Note: the PDK is modified. The flow below ran on IHP SG13G2 with a modified .lib file, in which the cells' delays, pin capacitances and power were randomly rescaled. The results are therefore not those of the original IHP SG13G2. The other PDK files (.lef, .gds, wire RC) are unchanged.

**config.mk**
```make
export PLATFORM = ihp-sg13g2
export DESIGN_NAME = multi_clock_gen
export DESIGN_NICKNAME = d
export VERILOG_FILES = /design/src/rtl/multi_clock_gen_pkg.sv /design/src/rtl/clk_gen_channel.sv /design/src/rtl/multi_clock_gen.sv
export SDC_FILE = /design/constraint.sdc
export NUM_CORES = 1
export LEC_CHECK = 0
export ABC_AREA = 1
export BUFFER_PORTS_ARGS = -buffer_cell sg13g2_buf_2
export CORE_MARGIN = 20
export CORE_UTILIZATION = 50
export DETAILED_ROUTE_END_ITERATION = 10
export LIB_FILES = /design/modified/sg13g2_stdcell_typ_1p20V_25C.lib
export PLACE_DENSITY = 0.64
export SLEW_MARGIN = 20
export SYNTH_ARGS = -nofsm -noshare
export SYNTH_HDL_FRONTEND = slang
export SYNTH_SLANG_ARGS = --single-unit
```
**constraint.sdc**
```tcl
create_clock -name clk -period 2.7 [get_ports clk]
set_clock_uncertainty 0.05 [all_clocks]
set_input_delay 0.27 -clock clk [delete_from_list [all_inputs] [get_ports clk]]
set_output_delay 0.27 -clock clk [all_outputs]
set_load 0.02 [all_outputs]
```
**src/rtl/multi_clock_gen_pkg.sv**
```systemverilog
// Shared types for the multi-channel clock generator: channel FSM states,
// the per-channel timing record and its validity rule.
package multi_clock_gen_pkg;

  localparam int CFG_W = 16;

  typedef enum logic [1:0] {
    IDLE,
    DELAY,
    HIGH,
    LOW
  } chan_state_t;

  typedef struct packed {
    logic [CFG_W-1:0] period;
    logic [CFG_W-1:0] high;
    logic [CFG_W-1:0] phase;
  } chan_cfg_t;

  // A usable waveform needs at least one HIGH and one LOW cycle per period,
  // and a start delay shorter than one period.
  function automatic logic cfg_valid(input chan_cfg_t c);
    return (c.period >= CFG_W'(2)) && (c.high != '0) &&
           (c.high < c.period) && (c.phase < c.period);
  endfunction

endpackage

```
**src/rtl/clk_gen_channel.sv**
```systemverilog
// One divided-clock channel: IDLE/DELAY/HIGH/LOW down-counting FSM with
// pending and active timing registers; output is registered from next state.
module clk_gen_channel
  import multi_clock_gen_pkg::*;
#(
  parameter int DEF_PERIOD = 10,
  parameter int DEF_HIGH   = 5,
  parameter int DEF_PHASE  = 0
) (
  input  logic      clk,
  input  logic      rst_n,
  input  logic      enable,
  input  logic      wr,
  input  chan_cfg_t wr_cfg,
  output logic      clk_out,
  output logic      running
);

  localparam chan_cfg_t DEF_CFG = '{
    period: CFG_W'(DEF_PERIOD),
    high:   CFG_W'(DEF_HIGH),
    phase:  CFG_W'(DEF_PHASE)
  };

  chan_state_t      state_q, state_d;
  logic [CFG_W-1:0] cnt_q, cnt_d;
  chan_cfg_t        pend_q, pend_d;
  chan_cfg_t        act_q, act_d;

  // NOTE: every variable gets a default before the case, so no path leaves
  // one unassigned and no latch is inferred.
  always_comb begin
    pend_d  = wr ? wr_cfg : pend_q;
    state_d = state_q;
    cnt_d   = cnt_q;
    act_d   = act_q;
    unique case (state_q)
      IDLE: begin
        act_d = pend_d;
        cnt_d = '0;
        if (enable) begin
          if (pend_d.phase == '0) begin
            state_d = HIGH;
            cnt_d   = pend_d.high;
          end else begin
            state_d = DELAY;
            cnt_d   = pend_d.phase;
          end
        end
      end
      DELAY: begin
        if (!enable) begin
          state_d = IDLE;
          cnt_d   = '0;
        end else if (cnt_q == CFG_W'(1)) begin
          state_d = HIGH;
          cnt_d   = act_q.high;
        end else begin
          cnt_d = cnt_q - CFG_W'(1);
        end
      end
      HIGH: begin
        // Enable is only honoured at the end of HIGH, so no runt pulse.
        if (cnt_q == CFG_W'(1)) begin
          if (enable) begin
            state_d = LOW;
            cnt_d   = act_q.period - act_q.high;
          end else begin
            state_d = IDLE;
            cnt_d   = '0;
          end
        end else begin
          cnt_d = cnt_q - CFG_W'(1);
        end
      end
      LOW: begin
        if (!enable) begin
          state_d = IDLE;
          cnt_d   = '0;
        end else if (cnt_q == CFG_W'(1)) begin
          // Period boundary: a write landing on this very cycle still counts.
          act_d   = pend_d;
          state_d = HIGH;
          cnt_d   = pend_d.high;
        end else begin
          cnt_d = cnt_q - CFG_W'(1);
        end
      end
      default: begin
        state_d = IDLE;
        cnt_d   = '0;
      end
    endcase
  end

  // NOTE: the timing registers are reset too, because after reset the
  // channel must run from the DEF_* values without any prior write.
  always_ff @(posedge clk or negedge rst_n) begin
    if (!rst_n) begin
      state_q <= IDLE;
      cnt_q   <= '0;
      pend_q  <= DEF_CFG;
      act_q   <= DEF_CFG;
      clk_out <= 1'b0;
      running <= 1'b0;
    end else begin
      // NOTE: non-blocking assignments keep all registers updating from
      // the same pre-edge values.
      state_q <= state_d;
      cnt_q   <= cnt_d;
      pend_q  <= pend_d;
      act_q   <= act_d;
      clk_out <= (state_d == HIGH);
      running <= (state_d != IDLE);
    end
  end

endmodule

```
**src/rtl/multi_clock_gen.sv**
```systemverilog
// Multi-channel programmable clock/strobe generator: validates config writes,
// steers them to the addressed channel and reports rejected writes.
module multi_clock_gen
  import multi_clock_gen_pkg::*;
#(
  parameter int NCH        = 4,
  parameter int CW         = CFG_W,
  parameter int DEF_PERIOD = 10,
  parameter int DEF_HIGH   = 5,
  parameter int DEF_PHASE  = 0,
  localparam int CHW       = (NCH > 1) ? $clog2(NCH) : 1
) (
  input  logic           clk,
  input  logic           rst_n,
  input  logic [NCH-1:0] enable,
  input  logic           cfg_wr,
  input  logic [CHW-1:0] cfg_ch,
  input  logic [CW-1:0]  cfg_period,
  input  logic [CW-1:0]  cfg_high,
  input  logic [CW-1:0]  cfg_phase,
  output logic           cfg_err,
  output logic [NCH-1:0] clk_out,
  output logic [NCH-1:0] running
);

  chan_cfg_t wr_cfg;
  logic      wr_ok;

  always_comb begin
    wr_cfg = '{period: cfg_period, high: cfg_high, phase: cfg_phase};
    wr_ok  = cfg_valid(wr_cfg) && (int'(cfg_ch) < NCH);
  end

  always_ff @(posedge clk or negedge rst_n) begin
    if (!rst_n) begin
      cfg_err <= 1'b0;
    end else begin
      cfg_err <= cfg_wr && !wr_ok;
    end
  end

  for (genvar g = 0; g < NCH; g++) begin : g_ch
    clk_gen_channel #(
      .DEF_PERIOD(DEF_PERIOD),
      .DEF_HIGH  (DEF_HIGH),
      .DEF_PHASE (DEF_PHASE)
    ) u_ch (
      .clk    (clk),
      .rst_n  (rst_n),
      .enable (enable[g]),
      .wr     (cfg_wr && wr_ok && (cfg_ch == CHW'(g))),
      .wr_cfg (wr_cfg),
      .clk_out(clk_out[g]),
      .running(running[g])
    );
  end

endmodule

```
**ihp-sg13g2_excerpts/config.mk**
```make
# Excerpt of ihp-sg13g2/config.mk
# A value set with ?= is a default, which the design's own settings replace.
export DONT_USE_CELLS += \
sg13g2_lgcp_1 \
sg13g2_sighold \
sg13g2_slgcp_1 \
sg13g2_dfrbp_2
export IO_PLACER_V ?= Metal2
export IO_PLACER_H ?= Metal3
export CORE_MARGIN ?= 17.5
export PLACE_DENSITY ?= 0.65
export MIN_ROUTING_LAYER    ?= Metal2
export MAX_ROUTING_LAYER    ?= Metal5
```
**ihp-sg13g2_excerpts/tech.lef**
```lef
# Excerpt of ihp-sg13g2/lef/sg13g2_tech.lef
LAYER Metal2
  TYPE ROUTING ;
  DIRECTION VERTICAL ;
  PITCH 0.48 ;
  WIDTH 0.20 ;
END Metal2
LAYER Metal3
  TYPE ROUTING ;
  DIRECTION HORIZONTAL ;
  PITCH 0.42 ;
  WIDTH 0.20 ;
END Metal3
LAYER Metal4
  TYPE ROUTING ;
  DIRECTION VERTICAL ;
  PITCH 0.48 ;
  WIDTH 0.20 ;
END Metal4
LAYER Metal5
  TYPE ROUTING ;
  DIRECTION HORIZONTAL ;
  PITCH 0.42 ;
  WIDTH 0.20 ;
END Metal5
# Excerpt of ihp-sg13g2/lef/sg13g2_stdcell.lef
SITE CoreSite
  CLASS CORE ;
  SIZE 0.48 BY 3.78 ;
END CoreSite
```
**ihp-sg13g2_excerpts/setRC.tcl**
```tcl
# Excerpt of ihp-sg13g2/setRC.tcl
# kohm/um and pF/um, for estimates until the routed wires are extracted.
set_layer_rc -layer Metal2 -resistance 2.53519E-03 -capacitance 1.69121E-04
set_layer_rc -layer Metal3 -resistance 1.54329E-03 -capacitance 1.82832E-04
set_layer_rc -layer Metal4 -resistance 6.31424E-04 -capacitance 1.66454E-04
set_layer_rc -layer Metal5 -resistance 6.84051E-04 -capacitance 8.57431E-05
set_wire_rc -signal -resistance 2.07259E-03 -capacitance 1.73072E-04
set_wire_rc -clock -resistance 2.48603E-03 -capacitance 1.44812E-04
```
**ihp-sg13g2_excerpts/modified/cells.lib**
```liberty
/* modified .lib: these are not the original PDK's values */
/* Excerpt of the modified library that the flow read. It holds, for a selection of cell families,
   the type with the most instances after synthesis of run 1. Some cells of the worst setup path
   after layout of run 1 are included. Some of that path's arcs have their delay table, with only
   the index points near the path's slews and loads. The other tables are samples, cut to their
   first index points. Other cells, attributes and tables are omitted. */
/* /design/modified/sg13g2_stdcell_typ_1p20V_25C.lib (modified) */
library (sg13g2_stdcell_typ_1p20V_25C) {
  delay_model : table_lookup;
  capacitive_load_unit (1,pf);
  leakage_power_unit : "1pW";
  time_unit : "1ns";
  voltage_unit : "1V";
  nom_voltage : 1.2;
  power_lut_template (POWER_7x7ds1) {
    variable_1 : input_transition_time;
    variable_2 : total_output_net_capacitance;
  }
  lu_table_template (TIMING_DELAY_7x7ds1) {
    variable_1 : input_net_transition;
    variable_2 : total_output_net_capacitance;
  }
  power_lut_template (passive_POWER_7x1ds1) {
    variable_1 : input_transition_time;
  }
  cell (sg13g2_a21o_1) {
    area : 12.7008;
    cell_leakage_power : 368.83;
    pin (X) {
      direction : "output";
      function : "((A1*A2)+B1)";
      timing () {
        related_pin : "A1";
        timing_sense : positive_unate;
        timing_type : combinational;
        cell_rise (TIMING_DELAY_7x7ds1) {
          index_1 ("0.0186, 0.0966, 0.174");
          index_2 ("0.001, 0.0234, 0.039");
          values ( \
            "0.0944994, 0.177208, 0.228703", \
            "0.136472, 0.219327, 0.270798", \
            "0.166218, 0.250387, 0.301897" \
          );
        }
      }
    }
    pin (A1) {
      direction : "input";
      capacitance : 0.00274476;
      rise_capacitance : 0.00273708;
      fall_capacitance : 0.00275244;
    }
    pin (A2) {
      direction : "input";
      capacitance : 0.00283541;
      rise_capacitance : 0.0028799;
      fall_capacitance : 0.00279091;
    }
    pin (B1) {
      direction : "input";
      capacitance : 0.00265795;
      rise_capacitance : 0.00272292;
      fall_capacitance : 0.00259298;
    }
  }
  cell (sg13g2_and4_1) {
    area : 14.5152;
    cell_leakage_power : 211.154;
    pin (X) {
      direction : "output";
      function : "(A*B*C*D)";
      timing () {
        related_pin : "A";
        timing_sense : positive_unate;
        timing_type : combinational;
        cell_rise (TIMING_DELAY_7x7ds1) {
          index_1 ("0.0186, 0.0966, 0.174");
          index_2 ("0.001, 0.0234");
          values ( \
            "0.151331, 0.261545", \
            "0.191334, 0.302459", \
            "0.224005, 0.33635" \
          );
        }
      }
    }
    pin (A) {
      direction : "input";
      capacitance : 0.00239347;
      rise_capacitance : 0.00237996;
      fall_capacitance : 0.00240697;
    }
    pin (B) {
      direction : "input";
      capacitance : 0.00252075;
      rise_capacitance : 0.00255556;
      fall_capacitance : 0.00248592;
    }
    pin (C) {
      direction : "input";
      capacitance : 0.0025161;
      rise_capacitance : 0.00256032;
      fall_capacitance : 0.00247188;
    }
    pin (D) {
      direction : "input";
      capacitance : 0.00252414;
      rise_capacitance : 0.00257789;
      fall_capacitance : 0.00247038;
    }
  }
  cell (sg13g2_buf_1) {
    area : 7.2576;
    cell_leakage_power : 220.634;
    pin (X) {
      direction : "output";
      function : "A";
      timing () {
        related_pin : "A";
        timing_sense : positive_unate;
        timing_type : combinational;
        cell_rise (TIMING_DELAY_7x7ds1) {
          index_1 ("0.0186, 0.0966, 0.174");
          index_2 ("0.001, 0.0234");
          values ( \
            "0.0641142, 0.148756", \
            "0.107037, 0.192504", \
            "0.133887, 0.220305" \
          );
        }
      }
    }
    pin (A) {
      direction : "input";
      capacitance : 0.00208232;
      rise_capacitance : 0.00210931;
      fall_capacitance : 0.00205533;
    }
  }
  cell (sg13g2_dfrbpq_1) {
    area : 48.9888;
    cell_leakage_power : 1347.76;
    pin (Q) {
      direction : "output";
      function : "IQ";
      timing () {
        related_pin : "CLK";
        timing_sense : non_unate;
        timing_type : rising_edge;
        cell_rise (TIMING_DELAY_7x7ds1) {
          index_1 ("0.0186, 0.0966");
          index_2 ("0.001, 0.0234, 0.039");
          values ( \
            "0.132865, 0.188323, 0.225141", \
            "0.164801, 0.220747, 0.257664" \
          );
        }
      }
    }
    pin (CLK) {
      direction : "input";
      capacitance : 0.00207726;
      rise_capacitance : 0.00222701;
      fall_capacitance : 0.00190255;
      internal_power () {
        rise_power (passive_POWER_7x1ds1) {
          index_1 ("0.0186, 0.0966, 0.174");
          values ( \
            "0.0167911, 0.016204, 0.0162441" \
          );
        }
      }
    }
    pin (D) {
      direction : "input";
      capacitance : 0.00106471;
      rise_capacitance : 0.00105715;
      fall_capacitance : 0.00107229;
    }
    pin (RESET_B) {
      direction : "input";
      capacitance : 0.00381499;
      rise_capacitance : 0.00382244;
      fall_capacitance : 0.00380879;
    }
    ff (IQ,IQN) {
      clear : "RESET_B'";
      clocked_on : "CLK";
      next_state : "D";
    }
  }
  cell (sg13g2_inv_1) {
    area : 5.4432;
    cell_leakage_power : 93.8748;
    pin (Y) {
      direction : "output";
      function : "!(A)";
    }
    pin (A) {
      direction : "input";
      capacitance : 0.00249468;
      rise_capacitance : 0.0025397;
      fall_capacitance : 0.00244967;
    }
  }
  cell (sg13g2_inv_4) {
    area : 10.8864;
    pin (Y) {
      direction : "output";
      function : "!(A)";
      timing () {
        related_pin : "A";
        timing_sense : negative_unate;
        timing_type : combinational;
        cell_rise (TIMING_DELAY_7x7ds1) {
          index_1 ("0.0186, 0.0966, 0.174");
          index_2 ("0.001, 0.0936");
          values ( \
            "0.0187152, 0.0945388", \
            "0.0347939, 0.142043", \
            "0.0425274, 0.179581" \
          );
        }
      }
    }
    pin (A) {
      direction : "input";
      capacitance : 0.00976236;
      rise_capacitance : 0.0099374;
      fall_capacitance : 0.00958723;
    }
  }
  cell (sg13g2_mux2_1) {
    area : 18.144;
    cell_leakage_power : 507.458;
    pin (X) {
      direction : "output";
      function : "(!S*A0)+(S*A1)";
      timing () {
        related_pin : "A0";
        timing_sense : positive_unate;
        timing_type : combinational;
        cell_rise (TIMING_DELAY_7x7ds1) {
          index_1 ("0.0186, 0.0966, 0.174");
          index_2 ("0.001, 0.0234");
          values ( \
            "0.0637652, 0.120764", \
            "0.0924288, 0.149696", \
            "0.111934, 0.169922" \
          );
        }
      }
    }
    pin (A0) {
      direction : "input";
      capacitance : 0.00258591;
      rise_capacitance : 0.0026254;
      fall_capacitance : 0.00254641;
    }
    pin (A1) {
      direction : "input";
      capacitance : 0.00268269;
      rise_capacitance : 0.00272202;
      fall_capacitance : 0.00264336;
    }
    pin (S) {
      direction : "input";
      capacitance : 0.00469679;
      rise_capacitance : 0.00473983;
      fall_capacitance : 0.00465375;
    }
  }
  cell (sg13g2_nand2_1) {
    area : 7.2576;
    cell_leakage_power : 112.931;
    pin (Y) {
      direction : "output";
      function : "!(A*B)";
      timing () {
        related_pin : "A";
        timing_sense : negative_unate;
        timing_type : combinational;
        cell_rise (TIMING_DELAY_7x7ds1) {
          index_1 ("0.0186, 0.0966, 0.174, 0.3294");
          index_2 ("0.001, 0.0234, 0.039");
          values ( \
            "0.0186288, 0.0712254, 0.106679", \
            "0.0358386, 0.106201, 0.142919", \
            "0.044427, 0.133913, 0.175016", \
            "0.0552146, 0.176862, 0.228466" \
          );
        }
        cell_fall (TIMING_DELAY_7x7ds1) {
          index_1 ("0.0186, 0.0966");
          index_2 ("0.001, 0.0234");
          values ( \
            "0.0247224, 0.101796", \
            "0.0434036, 0.135791" \
          );
        }
      }
      internal_power () {
        related_pin : "B";
        rise_power (POWER_7x7ds1) {
          index_1 ("0.0186, 0.0966");
          index_2 ("0.001, 0.0234, 0.039");
          values ( \
            "0.00224424, 0.00241398, 0.00238558", \
            "0.00206872, 0.00225736, 0.00226334" \
          );
        }
      }
    }
    pin (A) {
      direction : "input";
      capacitance : 0.00271277;
      rise_capacitance : 0.00275198;
      fall_capacitance : 0.00267357;
    }
    pin (B) {
      direction : "input";
      capacitance : 0.00279943;
      rise_capacitance : 0.00291027;
      fall_capacitance : 0.00268859;
    }
  }
  cell (sg13g2_nor2_1) {
    area : 7.2576;
    cell_leakage_power : 182.432;
    pin (Y) {
      direction : "output";
      function : "!(A+B)";
    }
    pin (A) {
      direction : "input";
      capacitance : 0.00304068;
      rise_capacitance : 0.00301218;
      fall_capacitance : 0.00306918;
    }
    pin (B) {
      direction : "input";
      capacitance : 0.00291906;
      rise_capacitance : 0.00299277;
      fall_capacitance : 0.00284534;
    }
  }
  cell (sg13g2_nor2_2) {
    area : 10.8864;
    pin (Y) {
      direction : "output";
      function : "!(A+B)";
      timing () {
        related_pin : "B";
        timing_sense : negative_unate;
        timing_type : combinational;
        cell_rise (TIMING_DELAY_7x7ds1) {
          index_1 ("0.0186, 0.0966");
          index_2 ("0.001, 0.0234, 0.039");
          values ( \
            "0.0394473, 0.126133, 0.184118", \
            "0.0655128, 0.169217, 0.228505" \
          );
        }
      }
    }
    pin (A) {
      direction : "input";
      capacitance : 0.00580332;
      rise_capacitance : 0.0057576;
      fall_capacitance : 0.00584904;
    }
    pin (B) {
      direction : "input";
      capacitance : 0.00560432;
      rise_capacitance : 0.00575112;
      fall_capacitance : 0.00545751;
    }
  }
  cell (sg13g2_o21ai_1) {
    area : 9.072;
    cell_leakage_power : 262.145;
    pin (Y) {
      direction : "output";
      function : "!((A1+A2)*B1)";
      timing () {
        related_pin : "A1";
        timing_sense : negative_unate;
        timing_type : combinational;
        cell_rise (TIMING_DELAY_7x7ds1) {
          index_1 ("0.0186, 0.0966, 0.174");
          index_2 ("0.001, 0.0234, 0.039");
          values ( \
            "0.0621626, 0.207973, 0.307815", \
            "0.0886739, 0.23811, 0.338215", \
            "0.105912, 0.263901, 0.364373" \
          );
        }
      }
      internal_power () {
        related_pin : "B1";
        rise_power (POWER_7x7ds1) {
          index_1 ("0.0186, 0.0966, 0.174");
          index_2 ("0.001, 0.0234");
          values ( \
            "0.00188149, 0.00245205", \
            "0.0017111, 0.00218983", \
            "0.00187584, 0.00202912" \
          );
        }
      }
    }
    pin (A1) {
      direction : "input";
      capacitance : 0.00354013;
      rise_capacitance : 0.00363739;
      fall_capacitance : 0.00344287;
    }
    pin (A2) {
      direction : "input";
      capacitance : 0.00350763;
      rise_capacitance : 0.00370392;
      fall_capacitance : 0.00331134;
    }
    pin (B1) {
      direction : "input";
      capacitance : 0.00337011;
      rise_capacitance : 0.0034646;
      fall_capacitance : 0.00327562;
    }
  }
  cell (sg13g2_or2_1) {
    area : 9.072;
    cell_leakage_power : 327.451;
    pin (X) {
      direction : "output";
      function : "(A+B)";
      timing () {
        related_pin : "A";
        timing_sense : positive_unate;
        timing_type : combinational;
        cell_rise (TIMING_DELAY_7x7ds1) {
          index_1 ("0.0186, 0.0966");
          index_2 ("0.001, 0.0234, 0.039");
          values ( \
            "0.0501664, 0.108883, 0.147539", \
            "0.0832421, 0.142425, 0.181127" \
          );
        }
      }
    }
    pin (A) {
      direction : "input";
      capacitance : 0.00212313;
      rise_capacitance : 0.002115;
      fall_capacitance : 0.00213124;
    }
    pin (B) {
      direction : "input";
      capacitance : 0.00197552;
      rise_capacitance : 0.00202011;
      fall_capacitance : 0.00193093;
    }
  }
  cell (sg13g2_xnor2_1) {
    area : 14.5152;
    cell_leakage_power : 463.545;
    pin (Y) {
      direction : "output";
      function : "!(A^B)";
      timing () {
        related_pin : "A";
        timing_sense : non_unate;
        timing_type : combinational;
        cell_rise (TIMING_DELAY_7x7ds1) {
          index_1 ("0.0186, 0.0966, 0.174");
          index_2 ("0.001, 0.0234, 0.039");
          values ( \
            "0.0674512, 0.231155, 0.34267", \
            "0.101603, 0.271043, 0.38301", \
            "0.122819, 0.305495, 0.418429" \
          );
        }
      }
    }
    pin (A) {
      direction : "input";
      capacitance : 0.00427256;
      rise_capacitance : 0.00429778;
      fall_capacitance : 0.00424734;
    }
    pin (B) {
      direction : "input";
      capacitance : 0.00386712;
      rise_capacitance : 0.0038833;
      fall_capacitance : 0.00385093;
    }
  }
}
```
The following results are with the modified .lib, not the original.
# == After elaboration in Yosys (flattened, before gate mapping) ==
# Index checks and enable logic that the tools add are counted.
# op_classes
n_addsub,8
n_lt_le_gt_ge,3
reduce_logical,36
n_eq_ne,31
muxes,80
# ops
operator,count
2-to-1 mux 48 bit,12
2-to-1 mux 16 bit,32
case mux 48 bit (2 select lines),4
case mux 16 bit (4 select lines),4
equality test 16 x 1 -> 1 bit (second input constant),4
logical NOT 16 bit,4
subtractor 16 x 1 -> 16 bit (second input constant),4
subtractor 16 bit,4
2-to-1 mux 2 bit,24
< comparator 16 bit,2
equality test 2 bit (second input constant),14
case mux 2 bit (3 select lines),4
greater-or-equal comparator 16 x 2 -> 1 bit (second input constant),1
nonzero test 16 bit,1
nonzero test 2 bit,8
AND reduction 3 bit,4
equality test 2 x 1 -> 1 bit (second input constant),5
logical NOT 2 bit,5
logical AND 1 bit,9
inequality test 2 x 1 -> 1 bit (second input constant),4
inequality test 2 bit (second input constant),4
OR reduction 2 bit,4
logical NOT 1 bit,1
# totals
reg_bits,401
word_cells,195
in_bits,57

# == Longest topological paths before layout ==
# Gate-level depths: netlist of run 1.
# logic_depth
ltp_word,12
ltp_mapped,33
depth_no_buf,30

# == Hierarchy ==
# A second synthesis of run 1 with hierarchy kept.
# unflattened
cells_unflattened,2726
area_unflattened_um2,39876.9
# modules_own_cells
mod,instances,area_per_inst_um2,cells_per_inst
clk_gen_channel at g_ch[0].u_ch ...,3,9590.9,634
clk_gen_channel at g_ch[1].u_ch,1,9639.9,642
multi_clock_gen,1,1464.2,182

# == Least setup slack after synthesis of run 1 ==
# No wires, ideal clock.
# synth_path
kind,input port to flip-flop
startpoint,in cfg_period[15]
endpoint,reg g_ch[3].u_ch.cnt_q[6]
setup_slack_ps,586
n_path_buf,6
arrival_ps,1967
setup_ps,97
stages,23
cell_sequence,buf_8 > xnor2_1 > nand3_1 > nand3_1 > nand3b_1 > nor2_2 > nand2_2 > inv_4 > nand4_1 > buf_4 > inv_8 > nand2_2 > buf_8 > buf_8 > o21ai_1 > nand3_1 > nor2_2 > nand3_1 > nand2_1 > buf_8 > buf_16 > nand2_2 > nand2_1
# synth_via
elab_chain_cells,11
elab_cells_between_ends,15
# synth_rtl
element,line_no,source
start: declaration,multi_clock_gen.sv:18,"input logic [CW-1:0] cfg_period,"
greater-or-equal comparator 16 x 2 -> 1 bit,multi_clock_gen_pkg.sv:23,return (c.period >= CFG_W'(2)) && (c.high != '0) &&
logical AND 1 bit (2 in series),multi_clock_gen_pkg.sv:23,
logical AND 1 bit *,multi_clock_gen_pkg.sv:24,(c.high < c.period) && (c.phase < c.period);
logical AND 1 bit * (2 in series),multi_clock_gen.sv:51,".wr (cfg_wr && wr_ok && (cfg_ch == CHW'(g))),"
2-to-1 mux 48 bit *,clk_gen_channel.sv:33,pend_d = wr ? wr_cfg : pend_q;
logical NOT 16 bit,clk_gen_channel.sv:42,if (pend_d.phase == '0) begin
2-to-1 mux 16 bit,clk_gen_channel.sv:42,
2-to-1 mux 16 bit,clk_gen_channel.sv:41,if (enable) begin
case mux 16 bit (4 select lines) *,clk_gen_channel.sv:37,unique case (state_q)
net g_ch[3].u_ch.cnt_d[6],clk_gen_channel.sv:26,"logic [CFG_W-1:0] cnt_q, cnt_d;"
end signal: assignment,clk_gen_channel.sv:110,cnt_q <= cnt_d;
end: declaration,clk_gen_channel.sv:26,
# The timed path passes the listed nets; every way through them passes the cells marked *.
# A chain may end at the register's enable or synchronous reset.

# == Worst setup path in the final report of run 1 ==
# layout_path
startpoint,in cfg_period[7]
endpoint,reg g_ch[3].u_ch.cnt_q[2]
# Same word-level chain as after synthesis.

# == Cells and area after synthesis of run 1, for the excerpt's cell types ==
# synth_cells_by_type
cell,count,total_area_um2
nand2_1,991,7192.3
inv_1,445,2422.2
dfrbpq_1,401,19644.5
o21ai_1,371,3365.7
buf_1,94,682.2
nor2_1,58,420.9
a21o_1,34,431.8
xnor2_1,21,304.8
mux2_1,11,199.6
inv_4,9,98.0
nor2_2,7,76.2
or2_1,6,54.4
and4_1,2,29.0
types not in the excerpt (21),623,6615.3
total,3073,41537.0

# == Worst setup path after layout of run 1, arc by arc ==
# Loads are pin plus wire capacitance. Wire resistance can move a delay away from a plain table lookup.
# layout_launch
kind,input port to flip-flop
input_arrival_ns,0.2700
# layout_arcs
cell,arc,edge_in_out,input_wire_delay_ns,in_slew_ns,load_pF,cell_delay_ns,t_out_ns
buf_2,A->X,rise->rise,0.0000,0.0001,0.0290,0.1154,0.3855
inv_1,A->Y,rise->fall,0.0013,0.0877,0.0463,0.1856,0.5723
nand4_1,A->Y,fall->rise,0.0017,0.1677,0.0042,0.0646,0.6385
nor2_1,B->Y,rise->fall,0.0000,0.0502,0.0030,0.0458,0.6844
nand3_1,C->Y,fall->rise,0.0000,0.0306,0.0080,0.0466,0.7310
nand3b_1,B->Y,rise->fall,0.0001,0.0540,0.0072,0.0868,0.8179
nor2_2,B->Y,fall->rise,0.0001,0.0699,0.0202,0.1403,0.9583
nand2_2,B->Y,rise->fall,0.0007,0.1325,0.0154,0.0834,1.0424
inv_4,A->Y,fall->rise,0.0002,0.0548,0.0139,0.0387,1.0813
nand4_1,A->Y,rise->fall,0.0001,0.0306,0.0283,0.2296,1.3109
nor2_1,B->Y,fall->rise,0.0003,0.2726,0.0257,0.3652,1.6763
buf_2,A->X,rise->rise,0.0006,0.3215,0.0249,0.2463,1.9233
nand2_1,A->Y,rise->fall,0.0003,0.0882,0.0040,0.0535,1.9771
nand2_1,A->Y,fall->rise,0.0000,0.0522,0.0087,0.0466,2.0237
nand2_1,B->Y,rise->fall,0.0001,0.0404,0.0050,0.0485,2.0724
nand2b_1,A_N->Y,fall->fall,0.0001,0.0479,0.0076,0.0844,2.1568
nor2_2,B->Y,fall->rise,0.0001,0.0465,0.0075,0.0758,2.2327
nand3_1,B->Y,rise->fall,0.0000,0.0678,0.0115,0.1110,2.3438
nand2_1,A->Y,fall->rise,0.0001,0.0976,0.0252,0.1107,2.4546
buf_1,A->X,rise->rise,0.0001,0.1089,0.0136,0.1594,2.6141
nand2_1,A->Y,rise->fall,0.0001,0.0839,0.0062,0.0614,2.6757
nand2_1,A->Y,fall->rise,0.0001,0.0557,0.0047,0.0370,2.7127
# layout_capture
arrival_ns,2.7128
required_time_ns,2.9303
setup_slack_ns,0.2175

The following results are with the modified .lib, not the original.
==> results of run 1 <==
-- synthesized netlist by cell type (all sizes together) --
library cell	count
nand2	1022
inv	479
dfrbpq	401
o21ai	371
nand3	210
nand2b	170
buf	169
nor2	65
nand4	36
a21o	34
nor4	22
xnor2	21
xor2	17
nor3	12
mux2	11
nand3b	10
a21oi	6
nor2b	6
or2	6
and4	2
a22oi	1
and2	1
or3	1
-- kinds of logic after synthesis --
kind of cell | after synthesis | synth area share, %
AOI/OAI and AO/OA | 412 | 9.30
DFF | 401 | 47.3
and+or+nand+nor | 1563 | 30.2
buffers and inverters | 648 | 11.4
xor gates and xnor gates | 38 | 1.33
muxes | 11 | 0.480
-- where the power goes --
part	total, uW	switching (uW)	internal, uW
Combinational	6390	3590	2800
Sequential	16900	597	16300
Clock	6320	1610	4700
-- registers in the layout, summed over array words and instances, names as in the netlist --
name / flops
g_ch.u_ch.state_q: 8
cfg_err: 1
g_ch.u_ch.act_q: 128
g_ch.u_ch.running: 4
g_ch.u_ch.cnt_q: 64
g_ch.u_ch.clk_out: 4
g_ch.u_ch.pend_q: 192
-- worst max-delay path: stages --
cell and delay (ns):
buf_2 0.12, inv_1 0.19, nand4_1 0.06, nor2_1 0.05
nand3_1 0.05, nand3b_1 0.09, nor2_2 0.14, nand2_2 0.08
inv_4 0.04, nand4_1 0.23, nor2_1 0.37, buf_2 0.25
nand2_1 0.05, nand2_1 0.05, nand2_1 0.05, nand2b_1 0.08
nor2_2 0.08, nand3_1 0.11, nand2_1 0.11, buf_1 0.16
nand2_1 0.06, nand2_1 0.04
-- worst max path at each step --
stage | endpoint | slack (ns)
finish | g_ch[3].u_ch.cnt_q[2] | 0.22
global route | g_ch[3].u_ch.cnt_q[1] | 0.14
CTS | g_ch[3].u_ch.cnt_q[2] | 0.37
detailed placement | g_ch[3].u_ch.cnt_q[2] | -0.06
floorplan | g_ch[3].u_ch.cnt_q[6] | 0.59
global placement | g_ch[1].u_ch.cnt_q[13] | -0.04
-- routing by layer --
| layer | wire length (um) | global-route usage (%) | part of all wire, % | vias to the layer above |
|---|---|---|---|---|
| Metal3 | 40700 | 17.8 | 44 | 608 |
| Metal4 | 5440 | 1.07 | 5.9 | 14 |
| Metal5 | 152 | 0 | 0.16 | - |
| Metal2 | 46600 | 26.8 | 50 | 9287 |
| Metal1 | - | - | - | 10400 |
-- stage by stage --
stage / setup TNS (ns) / utilization [%] / power [uW] / setup WS, ns
2_1_floorplan: 0 / - / 21800 / 0.586
3_3_place_gp: -0.413 / 52.4 / 23200 / -0.0432
3_5_place_dp: -0.467 / 52.4 / 23300 / -0.0559
4_1_cts: 0 / 56.1 / 29600 / 0.371
5_1_grt: 0 / 56.1 / 30800 / 0.138
6_report: 0 / 56.1 / 29600 / 0.218
-- final cells by class --
| class | count | share of cell area [%] |
|---|---|---|
| repair buffers | 387 | 7.13 |
| multi-input cells | 2024 | 37.4 |
| clock buffers | 67 | 6.56 |
| flip-flops and latches | 401 | 42.9 |
| inverters | 479 | 5.95 |
==> summary.md, run 1 <==
| Metric | Value |
|---|---|
| Outcome | finished, final reports clean |
| Worst Min Path Start | enable[0] |
| Die W | 328 um |
| Layout area overhead | 10.2% |
| Iter 0 DRT Violations | 1187 |
| GP Congestion | 0.489 |
| Ys Warns | 1 |
| Row count | 75 |
| Hold path endpoint | g_ch[0].u_ch.state_q[0] |
| Vias in the first global route | 20000 |
| Synthesis-stage register bit count | 401 |
| Share of the synthesized area in the top cell type | a little under half |
| Setup bufs post-CTS | 0 |
| Arrival @ worst endpoint | 2.71 ns |
| R2R cell count | 10 |
| Layout Cells excl Fill | 3358 |
| Net Count, Synth | approximately 3100 |
| N_diodes | 0 |
| Vias per cell | 6.05 |
| CTS buffer count | 60 |
| Area of the multi-input gates | 17100 sq um |
| Worst Hold Depth | 3 |
| Worst r2r src | g_ch[2].u_ch.cnt_q[4] |
| Die area | around 110000 sq um |
| IO Pins | 66 |
| Commonest non-fill, non-tap cell in the layout | nand2_1 |
| Global Route Usage Sum | about 11% |
| Vias | 20300 |
| FF/Latch Area | about 20000 sq um |
| Clk buf depth | 3 |
| CTS Root Cell | buf_16 |
| Worst vdd ir | 0.0122 V |
| FF-to-FF setup slack | 0.69 ns |
| First-pass GRT wire length | about 140 mm |
| CTS Hold Buffers Added | 0 |
| Startpoint Class | input pin |
| Req. time, crit path | 2.93 ns |
| Final Critical Period | 2.48 ns |
| Grt total ovfl | 0 |
| LEAKAGE | 3.94 uW |
| Drt first pass iters | 5 |
| Clk slew on worst S/H paths | approximately 0.03 ns |
| CP Capture Type | flop |
| Port Buffers | 65 |
| Power Density | 647 nW/um^2 |
| Fmax | 403 MHz |
| Dpl cell area | between 40000 and 50000 sq um |
| CTS sink count | 401 |
| Post-route ant nets | 0 |
| Tightest Pin Transition | around 0.57 ns |
| CTS tree | built |
| Final period util | 91.9% |
| R2R Path End | g_ch[2].u_ch.act_q[47] |
| H-tree levels | 3 |
| Hold Fails Final Rpt | 0 |
| Mean Syn Cell Area | around 14 sq um |
| Rel. slew slack | 77.4% |
| Residual DRC count | 0 |
| Largest net degree at the start of global routing | 9 |
| Max-slew violation count | 0 |
| Synthesized instance count | between 3000 and 4000 |
| Critical path class | input pin to flop |
| Core ar. | 81600 sq um |
| Crit-path max FO | 6 |
| Detailed placement HPWL | 74.1 mm |
| Area contributors post-synth | dfrbpq_1 47%, nand2_1 17%, o21ai_1 8.1% |
| Placed Cells | 3291 |
| Synthesized area | approximately 42000 sq um |
| Final setup violation count | 0 |
| Synth area leader | dfrbpq_1 |
| Wirelength per Cell | 27.7 um |
| Antenna violations before repair | 0 |
| Post-Layout Inst Area | 45800 sq um |
| Max-fanout violation count | 0 |
| Initial core utilization | 50.9% |
| RSZ-0062 raised after global routing | false |
| Fillers | 4631 |
| Tightest Hold Check Type | input pin to flop |
| Max_cap viols | 0 |
| Worst hold slack | 0.0848 ns |
| Post-synthesis cell type count | 34 |
| Worst Setup SP | cfg_period[7] |
| Tapcell Cnt | 0 |
| Clock Latency Late Sink | 0.38 ns |
| Final Routed Wirelength | 92.9 mm |
| Layout cell share with drive strength beyond 1 | approximately 7.2% |
| Sequential fraction of the synthesis area | 47.3% |
| Post_cts resized | 0 |
| Die H | roughly 330 um |
| Most frequent cells in the layout | 991 x nand2_1, 445 x inv_1, 401 x dfrbpq_1 |
| Post-layout nets | between 3000 and 4000 |
Power figures use the tool's default switching activity.
==> inputs of run 2 (changes only) <==
--- a/config.mk
+++ b/config.mk
@@ -5,7 +5,7 @@
 export SDC_FILE = /design/constraint.sdc
 export NUM_CORES = 1
 export LEC_CHECK = 0
-export ABC_AREA = 1
+export ABC_AREA = 0
 export BUFFER_PORTS_ARGS = -buffer_cell sg13g2_buf_2
 export CORE_MARGIN = 20
 export CORE_UTILIZATION = 50
The following results are with the modified .lib, not the original.
==> run 2 against run 1 <==
  * Register-to-register slack worse by 0.49 ns
  * Sequential share of layout area rose by 2.5 points
  * Final cell count decreased by 30%
  * Via count decreased by 18%
  * Global-route usage shrank 0.61 points
  * Flip-flop and latch count stayed put
  * Core utilization shrank 1.2 points
  * Final area fell by 5.5%
  * Critical path depth decreased by 9
  * Non-clock buffer count fell by 64
==> summary.md, run 2 <==
| Metric | Value |
|---|---|
| Dpl cell area | 40300 sq um (was 42800 sq um) |
| Critical path class | input pin to flop (unchanged) |
| Fmax | 392 MHz (was 403 MHz) |
| Worst slack at placement | -0.154 ns (was -0.0559 ns) |
| Port Buffers | 65 (unchanged) |
| Synth area leader | dfrbpq_1 (unchanged) |
| Crit-path max FO | 8 (was 6) |
| Post-synthesis cell type count | 38 (was 34) |
| Flip-flop count of the largest register after layout | 192 (unchanged) |
| Die W | 323 um (was 328 um) |
| CTS sink count | 401 (unchanged) |
| Antenna violations before repair | 0 (unchanged) |
| Metal4 wire length | 4.53 mm (was 5.44 mm) |
| Mean Syn Cell Area | 17.7 sq um (was 13.5 sq um) |
| Core ar. | 78900 sq um (was 81600 sq um) |
| Ys Warns | 1 (unchanged) |
| Worst vdd ir | 0.0100 V (was 0.0122 V) |
| Placed Cells | 2295 (was 3291) |
| Residual DRC count | 0 (unchanged) |
| Clock Latency Late Sink | 0.38 ns (about the same) |
| Startpoint Class | input pin (unchanged) |
| RSZ-0062 raised after global routing | false (unchanged) |
| Hold Fails Final Rpt | 0 (unchanged) |
| CP Capture Type | flop (unchanged) |
| Largest regs | g_ch.u_ch.pend_q (192), g_ch.u_ch.act_q (128), g_ch.u_ch.cnt_q (64) (unchanged) |
| Post-layout nets | 2415 (was 3410) |
| Die area | 104000 sq um (was 108000 sq um) |
| Global Route Usage Sum | 10.6% (was 11.2%) |
| Initial core utilization | 50.6% (was 50.9%) |
| CTS tree | built (unchanged) |
| H-tree levels | 3 (unchanged) |
| Wl on Metal2 | 40.7 mm (was 46.6 mm) |
| First-pass GRT wire length | 127 mm (was 140 mm) |
| Post-Layout Inst Area | 43300 sq um (was 45800 sq um) |
| Post-route ant nets | 0 (unchanged) |
| Clk slew on worst S/H paths | 0.03 ns (about the same) |
| Net Count, Synth | 2314 (was 3130) |
| Fin worst setup slack | 0.147 ns (was 0.218 ns) |
| Clk buf depth | 3 (unchanged) |
| Sequential fraction of the synthesis area | 49.2% (was 47.3%) |
| Biggest register | g_ch.u_ch.pend_q (unchanged) |
| Outcome | finished, final reports clean (unchanged) |
| Row count | 74 (was 75) |
| Wirelength per Cell | 35.5 um (was 27.7 um) |
| Drt first pass iters | 6 (was 5) |
| Tot Pwr | 33000 uW (was 29600 uW) |
| Die H | 323 um (was 328 um) |
| Max-slew violation count | 0 (unchanged) |
| Synthesis-stage register bit count | 401 (unchanged) |
| Max_cap viols | 0 (unchanged) |
| Commonest non-fill, non-tap cell in the layout | dfrbpq_1 (was nand2_1) |
| Vias per cell | 7.01 (was 6.05) |
| Share of the synthesized area in the top cell type | 49.2% (was 47.3%) |
| Layout area overhead | 8.33% (was 10.2%) |
| CTS Root Cell | buf_16 (unchanged) |
| Final Critical Period | 2.55 ns (was 2.48 ns) |
| Most numerous cell in the Yosys netlist | dfrbpq_1 (was nand2_1) |
| Post_cts resized | 0 (unchanged) |
| IO Pins | 66 (unchanged) |
| LEAKAGE | 4.11 uW (was 3.94 uW) |
| Power Density | 762 nW/um^2 (was 647 nW/um^2) |
| Commonest cells in the synthesized netlist | 401 x dfrbpq_1, 304 x mux2_1, 177 x buf_1 (was 991 x nand2_1, 445 x inv_1, 401 x dfrbpq_1) |
| Vias in the first global route | 17300 (was 20000) |
| Metal3 WL | 38.7 mm (was 40.7 mm) |
| N_diodes | 0 (unchanged) |
| Vias | 16600 (was 20300) |
| Detailed placement HPWL | 64.6 mm (was 74.1 mm) |
| Final Routed Wirelength | 83.9 mm (was 92.9 mm) |
| Most frequent cells in the layout | 401 x dfrbpq_1, 304 x mux2_1, 205 x buf_1 (was 991 x nand2_1, 445 x inv_1, 401 x dfrbpq_1) |
| Final setup violation count | 0 (unchanged) |
| Tightest Pin Transition | 0.539 ns (was 0.566 ns) |
| Final period util | 94.6% (was 91.9%) |
| Fillers | 4148 (was 4631) |
| Area contributors post-synth | dfrbpq_1 49%, mux2_1 14%, a21oi_1 3.3% (was dfrbpq_1 47%, nand2_1 17%, o21ai_1 8.1%) |
| Layout Cells excl Fill | 2363 (was 3358) |
| Layout cell share with drive strength beyond 1 | 8.55% (was 7.21%) |
| Largest net degree at the start of global routing | 9 (unchanged) |
| Synth Flop Type | dfrbpq_1 (unchanged) |
| Grt total ovfl | 0 (unchanged) |
| Synthesized area | 39900 sq um (was 41500 sq um) |
| Req. time, crit path | 2.90 ns (was 2.93 ns) |
| Arrival @ worst endpoint | 2.76 ns (was 2.71 ns) |
| CTS buffer count | 60 (unchanged) |
| Max-fanout violation count | 0 (unchanged) |
| Iter 0 DRT Violations | 1022 (was 1187) |
| Rel. slew slack | 78.5% (was 77.4%) |
| GP Congestion | 0.473 (was 0.489) |
| Tightest Hold Check Type | input pin to flop (unchanged) |
| Synthesized instance count | 2257 (was 3073) |
| Tapcell Cnt | 0 (unchanged) |
-- run 2: changes by cell type after synthesis, moves of 46 or more --
cell / change
buf_2: +46
a221oi_1: +77
nor2_1: +91
mux2_1: +293
inv_1: -345
xnor2_1: +61
buf_1: +83
nand2b_1: -88
a21oi_1: +139
o21ai_1: -243
nor2b_1: +74
nand3_1: -171
nand2_1: -882
-- run 2: path summary, 6_finish.rpt --
kind                                         startpoint                       to  slack [ns]  cells past startpoint
worst min register to register  g_ch[3].u_ch.pend_q[41]  g_ch[3].u_ch.pend_q[41]        0.21                      1
worst max-delay path                      cfg_period[4]   g_ch[2].u_ch.cnt_q[11]        0.15                     13
worst max register to register   g_ch[1].u_ch.act_q[32]   g_ch[1].u_ch.cnt_q[13]        0.20                     12
max in group asynchronous                         rst_n   g_ch[1].u_ch.pend_q[8]        1.52                      5
min in group asynchronous                         rst_n  g_ch[3].u_ch.state_q[0]        0.14                      1
worst min-delay path                          enable[2]  g_ch[2].u_ch.state_q[1]        0.06                      3
-- run 2: where the power goes --
group | internal [uW] | switching, uW | total [uW]
Combinational | 4820 | 3690 | 8510
Sequential | 17000 | 1120 | 18100
Clock | 4710 | 1620 | 6330
-- run 2: metal layers --
layer / global-route usage, % / share of wire [%] / vias to the layer above
Metal5: 0 / 0.070 / -
Metal4: 1.02 / 5.4 / 21
Metal3: 17.5 / 46 / 483
Metal2: 24.5 / 48 / 7843
Metal1: - / - / 8222
-- run 2: area by class of cell --
class	count	area, sq um	area share, %
clock buffer	67	3000	6.94
multi-input combinational	1471	17200	39.8
sequential	401	19600	45.4
inverter	101	552	1.27
timing repair buffer	323	2860	6.60
-- run 2: cells by family after synthesis --
logic type             Yosys count  synth area share [%]
XOR/XNOR                       128                  4.65
flip-flops                     401                  49.2
buffers and inverters          385                  7.72
AO/OA/AOI/OAI                  401                  10.5
AND/OR/NAND/NOR                637                  14.1
multiplexers                   305                  13.9
-- run 2: repair_timing --
item | CTS | global route
endpoints found under the hold margin | 1 | 0
setup buffers | 0 | 0
hold buffers | 1 | 0
-- run 2: metrics by stage --
step | hold WS (ns) | setup TNS (ns) | util, %
finish | 0.0594 | 0 | 54.8
global route | 0.0229 | 0 | 54.8
CTS | 0.00920 | 0 | 54.8
detailed placement | 0.207 | -3.18 | 51.0
global placement | 0.205 | -2.45 | 51.0
floorplan | 0.197 | 0 | -
-- run 2: worst max-delay path, stage by stage --
cell and delay, ns:
buf_2 0.13, nor2_1 0.31, a21o_1 0.22, a22oi_1 0.11, and2_1 0.15, a221oi_1 0.42
nor4_2 0.25, mux2_1 0.17, nand2b_1 0.08, a21oi_1 0.20, buf_2 0.25, a221oi_1 0.12
o21ai_1 0.07
==> inputs of run 3 (changes only) <==
--- a/config.mk
+++ b/config.mk
@@ -15,4 +15,5 @@
 export SLEW_MARGIN = 20
 export SYNTH_ARGS = -nofsm -noshare
 export SYNTH_HDL_FRONTEND = slang
+export SYNTH_HIERARCHICAL = 1
 export SYNTH_SLANG_ARGS = --single-unit
The following results are with the modified .lib, not the original.
==> run 3 against run 2 <==
  * Power grew 5.2%
  * The run now ends with negative setup slack unresolved
  * Via count grew 12%
  * Clock power is essentially flat
  * Sequential power is essentially flat
==> summary.md, run 3 <==
| Metric | Value |
|---|---|
| Fmax | 339 MHz (was 392 MHz) |
| Die W | 325 um (was 323 um) |
| IO Pins | 66 (unchanged) |
| Largest net degree at the start of global routing | 9 (unchanged) |
| Outcome | finished with violations (was finished, final reports clean) |
| Worst stage delay on the critical path | 0.40 ns (was 0.42 ns) |
| Critical path class | input pin to flop (unchanged) |
| Net Count, Synth | 2294 (was 2314) |
| Post-layout nets | 2742 (was 2415) |
| Synth Flop Type | dfrbpq_1 (unchanged) |
| Die H | 325 um (was 323 um) |
| Share of the synthesized area in the top cell type | 48.4% (was 49.2%) |
| Vias per cell | 6.88 (was 7.01) |
| Setup TNS | -11.22 ns (was 0 ns) |
| Drt first pass iters | 5 (was 6) |
| Commonest non-fill, non-tap cell in the layout | dfrbpq_1 (unchanged) |
| LEAKAGE | 3.89 uW (was 4.11 uW) |
| Tightest Hold Check Type | input pin to flop (unchanged) |
| Failing checks | negative setup slack |
| Residual DRC count | 0 (unchanged) |
| Final Critical Period | 2.95 ns (was 2.55 ns) |
| Arrival @ worst endpoint | 3.17 ns (was 2.76 ns) |
| Power Density | 737 nW/um^2 (was 762 nW/um^2) |
| Max_cap viols | 0 (unchanged) |
| Vias in the first global route | 18600 (was 17300) |
| N_diodes | 0 (unchanged) |
| Tightest Pin Transition | 0.447 ns (was 0.539 ns) |
| CP delay by family, top | simple AND/OR/NAND/NOR gates (was compound AO/OA/AOI/OAI gates) |
| Post-route ant nets | 0 (unchanged) |
| CTS Hold Buffers Added | 0 (was 1) |
| Grt total ovfl | 0 (unchanged) |
| Sequential fraction of the synthesis area | 48.4% (was 49.2%) |
| Clk buf depth | 3 (unchanged) |
| Clock Latency Late Sink | 0.38 ns (about the same) |
| Final setup violation count | 78 (was 0) |
| Worst vdd ir | 0.0106 V (was 0.0100 V) |
| Fin worst setup slack | -0.251 ns (was 0.147 ns) |
| Max-fanout violation count | 0 (unchanged) |
| Die area | 106000 sq um (was 104000 sq um) |
| Commonest cells in the synthesized netlist | 401 x dfrbpq_1, 308 x mux2_1, 171 x o21ai_1 (was 401 x dfrbpq_1, 304 x mux2_1, 177 x buf_1) |
| CTS buffer count | 60 (unchanged) |
| Layout cell share with drive strength beyond 1 | 13.1% (was 8.55%) |
| Initial core utilization | 51.0% (was 50.6%) |
| Largest regs | g_ch.u_ch/pend_q (192), g_ch.u_ch/act_q (128), g_ch.u_ch/cnt_q (64) (was g_ch.u_ch.pend_q (192), g_ch.u_ch.act_q (128), g_ch.u_ch.cnt_q (64)) |
| Synthesized area | 40600 sq um (was 39900 sq um) |
| Port Buffers | 65 (unchanged) |
| Row count | 74 (unchanged) |
| Req. time, crit path | 2.92 ns (was 2.90 ns) |
| Vias | 18500 (was 16600) |
| Slowest CP cell | and4_2 (was a221oi_1) |
| Global Route Usage Sum | 11.0% (was 10.6%) |
| CTS sink count | 401 (unchanged) |
| Crit-path max FO | 8 (unchanged) |
| Hold Fails Final Rpt | 0 (unchanged) |
| GP Congestion | 0.552 (was 0.473) |
| Final period util | 109% (was 94.6%) |
| Most numerous cell in the Yosys netlist | dfrbpq_1 (unchanged) |
| RSZ-0062 raised after global routing | true (was false) |
| Tapcell Cnt | 0 (unchanged) |
| Worst hold slack | 0.0744 ns (was 0.0594 ns) |
| Ys Warns | 7 (was 1) |
| First-pass GRT wire length | 136 mm (was 127 mm) |
| Synthesized instance count | 2237 (was 2257) |
| Clk slew on worst S/H paths | 0.03 ns (about the same) |
| H-tree levels | 3 (unchanged) |
| Max-slew violation count | 0 (unchanged) |
| Synthesis-stage register bit count | 401 (unchanged) |
| Crit path cell chain | buf_8 > xor2_1 > nor4_2 > nand4_1 > nor4_2 > a22oi_1 > buf_1 > and3_1 > buf_8 > buf_16 > mux2_1 > nor4_2 > and4_2 > nand2_2 > a21oi_2 > buf_8 > a221oi_1 > o21ai_1 (was buf_2 > nor2_1 > a21o_1 > a22oi_1 > and2_1 > a221oi_1 > nor4_2 > mux2_1 > nand2b_1 > a21oi_1 > buf_2 > a221oi_1 > o21ai_1) |
| Mean Syn Cell Area | 18.1 sq um (was 17.7 sq um) |
| Biggest register | g_ch.u_ch/pend_q (was g_ch.u_ch.pend_q) |
| Startpoint Class | input pin (unchanged) |
| CTS tree | built (unchanged) |
| Layout area overhead | 15.9% (was 8.33%) |
| Final Routed Wirelength | 91.4 mm (was 83.9 mm) |
| CTS Root Cell | buf_16 (unchanged) |
| Antenna violations before repair | 1 (was 0) |
| Area contributors post-synth | dfrbpq_1 48%, mux2_1 14%, o21ai_1 3.8% (was dfrbpq_1 49%, mux2_1 14%, a21oi_1 3.3%) |
| Post-synthesis cell type count | 41 (was 38) |
| Flip-flop count of the largest register after layout | 192 (unchanged) |
| Rel. slew slack | 82.2% (was 78.5%) |
| Wirelength per Cell | 34.0 um (was 35.5 um) |
| Detailed placement HPWL | 71.4 mm (was 64.6 mm) |
| CP Capture Type | flop (unchanged) |
| Synth area leader | dfrbpq_1 (unchanged) |
| Core ar. | 79600 sq um (was 78900 sq um) |
| Iter 0 DRT Violations | 1037 (was 1022) |
| Most frequent cells in the layout | 401 x dfrbpq_1, 374 x buf_1, 308 x mux2_1 (was 401 x dfrbpq_1, 304 x mux2_1, 205 x buf_1) |
| WP buf/inv | 5 (was 2) |
run 3: changes by cell type after synthesis, sizes merged, moves of 10 or more:
cell,previous run,this run
a21oi,148,169
a221oi,77,48
a22oi,26,54
and2,20,36
buf,284,122
inv,101,111
nand2b,79,110
nand4,19,31
nor2b,81,65
o21ai,128,171
run 3: worst paths after layout:
check	startpoint	to	slack [ns]	depth (start not counted)
setup / recovery	cfg_period[13]	g_ch[2].u_ch/cnt_q[6]	-0.25	18
min in group asynchronous	rst_n	g_ch[1].u_ch/pend_q[22]	0.16	1
hold reg to reg	g_ch[0].u_ch/pend_q[33]	g_ch[0].u_ch/pend_q[33]	0.21	1
max in group asynchronous	rst_n	g_ch[1].u_ch/act_q[41]	1.20	6
hold / removal	enable[1]	g_ch[1].u_ch/state_q[1]	0.07	3
setup reg to reg	g_ch[2].u_ch/cnt_q[1]	g_ch[2].u_ch/act_q[29]	0.53	8
run 3: where the power goes:
part           internal, uW  total, uW  switching, uW
combinational          5590      10100           4520
sequential            17100      18300           1140
clock                  4710       6320           1610
total                 27400      34700           7280
run 3: through the flow:
stage | utilization (%) | setup WS, ns | instances | area [sq um] | total power [uW]
2_1_floorplan | - | -0.00824 | 2237 | 40900 | 26100
3_3_place_gp | 54.0 | -0.790 | 2587 | 43000 | 27900
3_5_place_dp | 54.0 | -0.850 | 2588 | 43000 | 28100
4_1_cts | 58.6 | -0.150 | 2681 | 46600 | 34500
5_1_grt | 59.1 | -0.340 | 2690 | 47100 | 35900
6_report | 59.1 | -0.251 | 2690 | 47100 | 34700
run 3: logic make-up (layout without fill, tap and decap cells):
group / after synthesis / count (layout) / synth area share, %
buf+inv: 233 / 686 / 5.24
compound gates: 470 / 470 / 11.8
simple gates: 685 / 685 / 15.7
mux: 314 / 314 / 14.1
flops: 401 / 401 / 48.4
xor+xnor: 134 / 134 / 4.79
run 3: layout make-up:
type / instances / area [sq um]
inverters: 111 / 604
clock buffers: 67 / 3000
fillers: 4109 / 32600
multi-input cells: 1603 / 19200
flip-flops and latches: 401 / 19600
repair buffers: 508 / 4570
run 3: routing by layer:
layer	wire (um)	vias to the layer above	share of wire, %	track usage, %
Metal1	-	9103	-	-
Metal2	46200	8766	51	26.6
Metal3	40900	621	45	17.8
Metal4	3650	30	4.0	0.313
Metal5	626	-	0.68	0.174
run 3: timing repair:
item / CTS / global route
setup buffers: 56 / 9
resized for setup: 63 / 64
setup endpoints to repair: 94 / 98
pin swaps: 39 / 55
run 3: worst min-delay path, cell delays in order:
cell,delay (ns)
buf_2,0.09
o21ai_1,0.04
o21ai_1,0.06
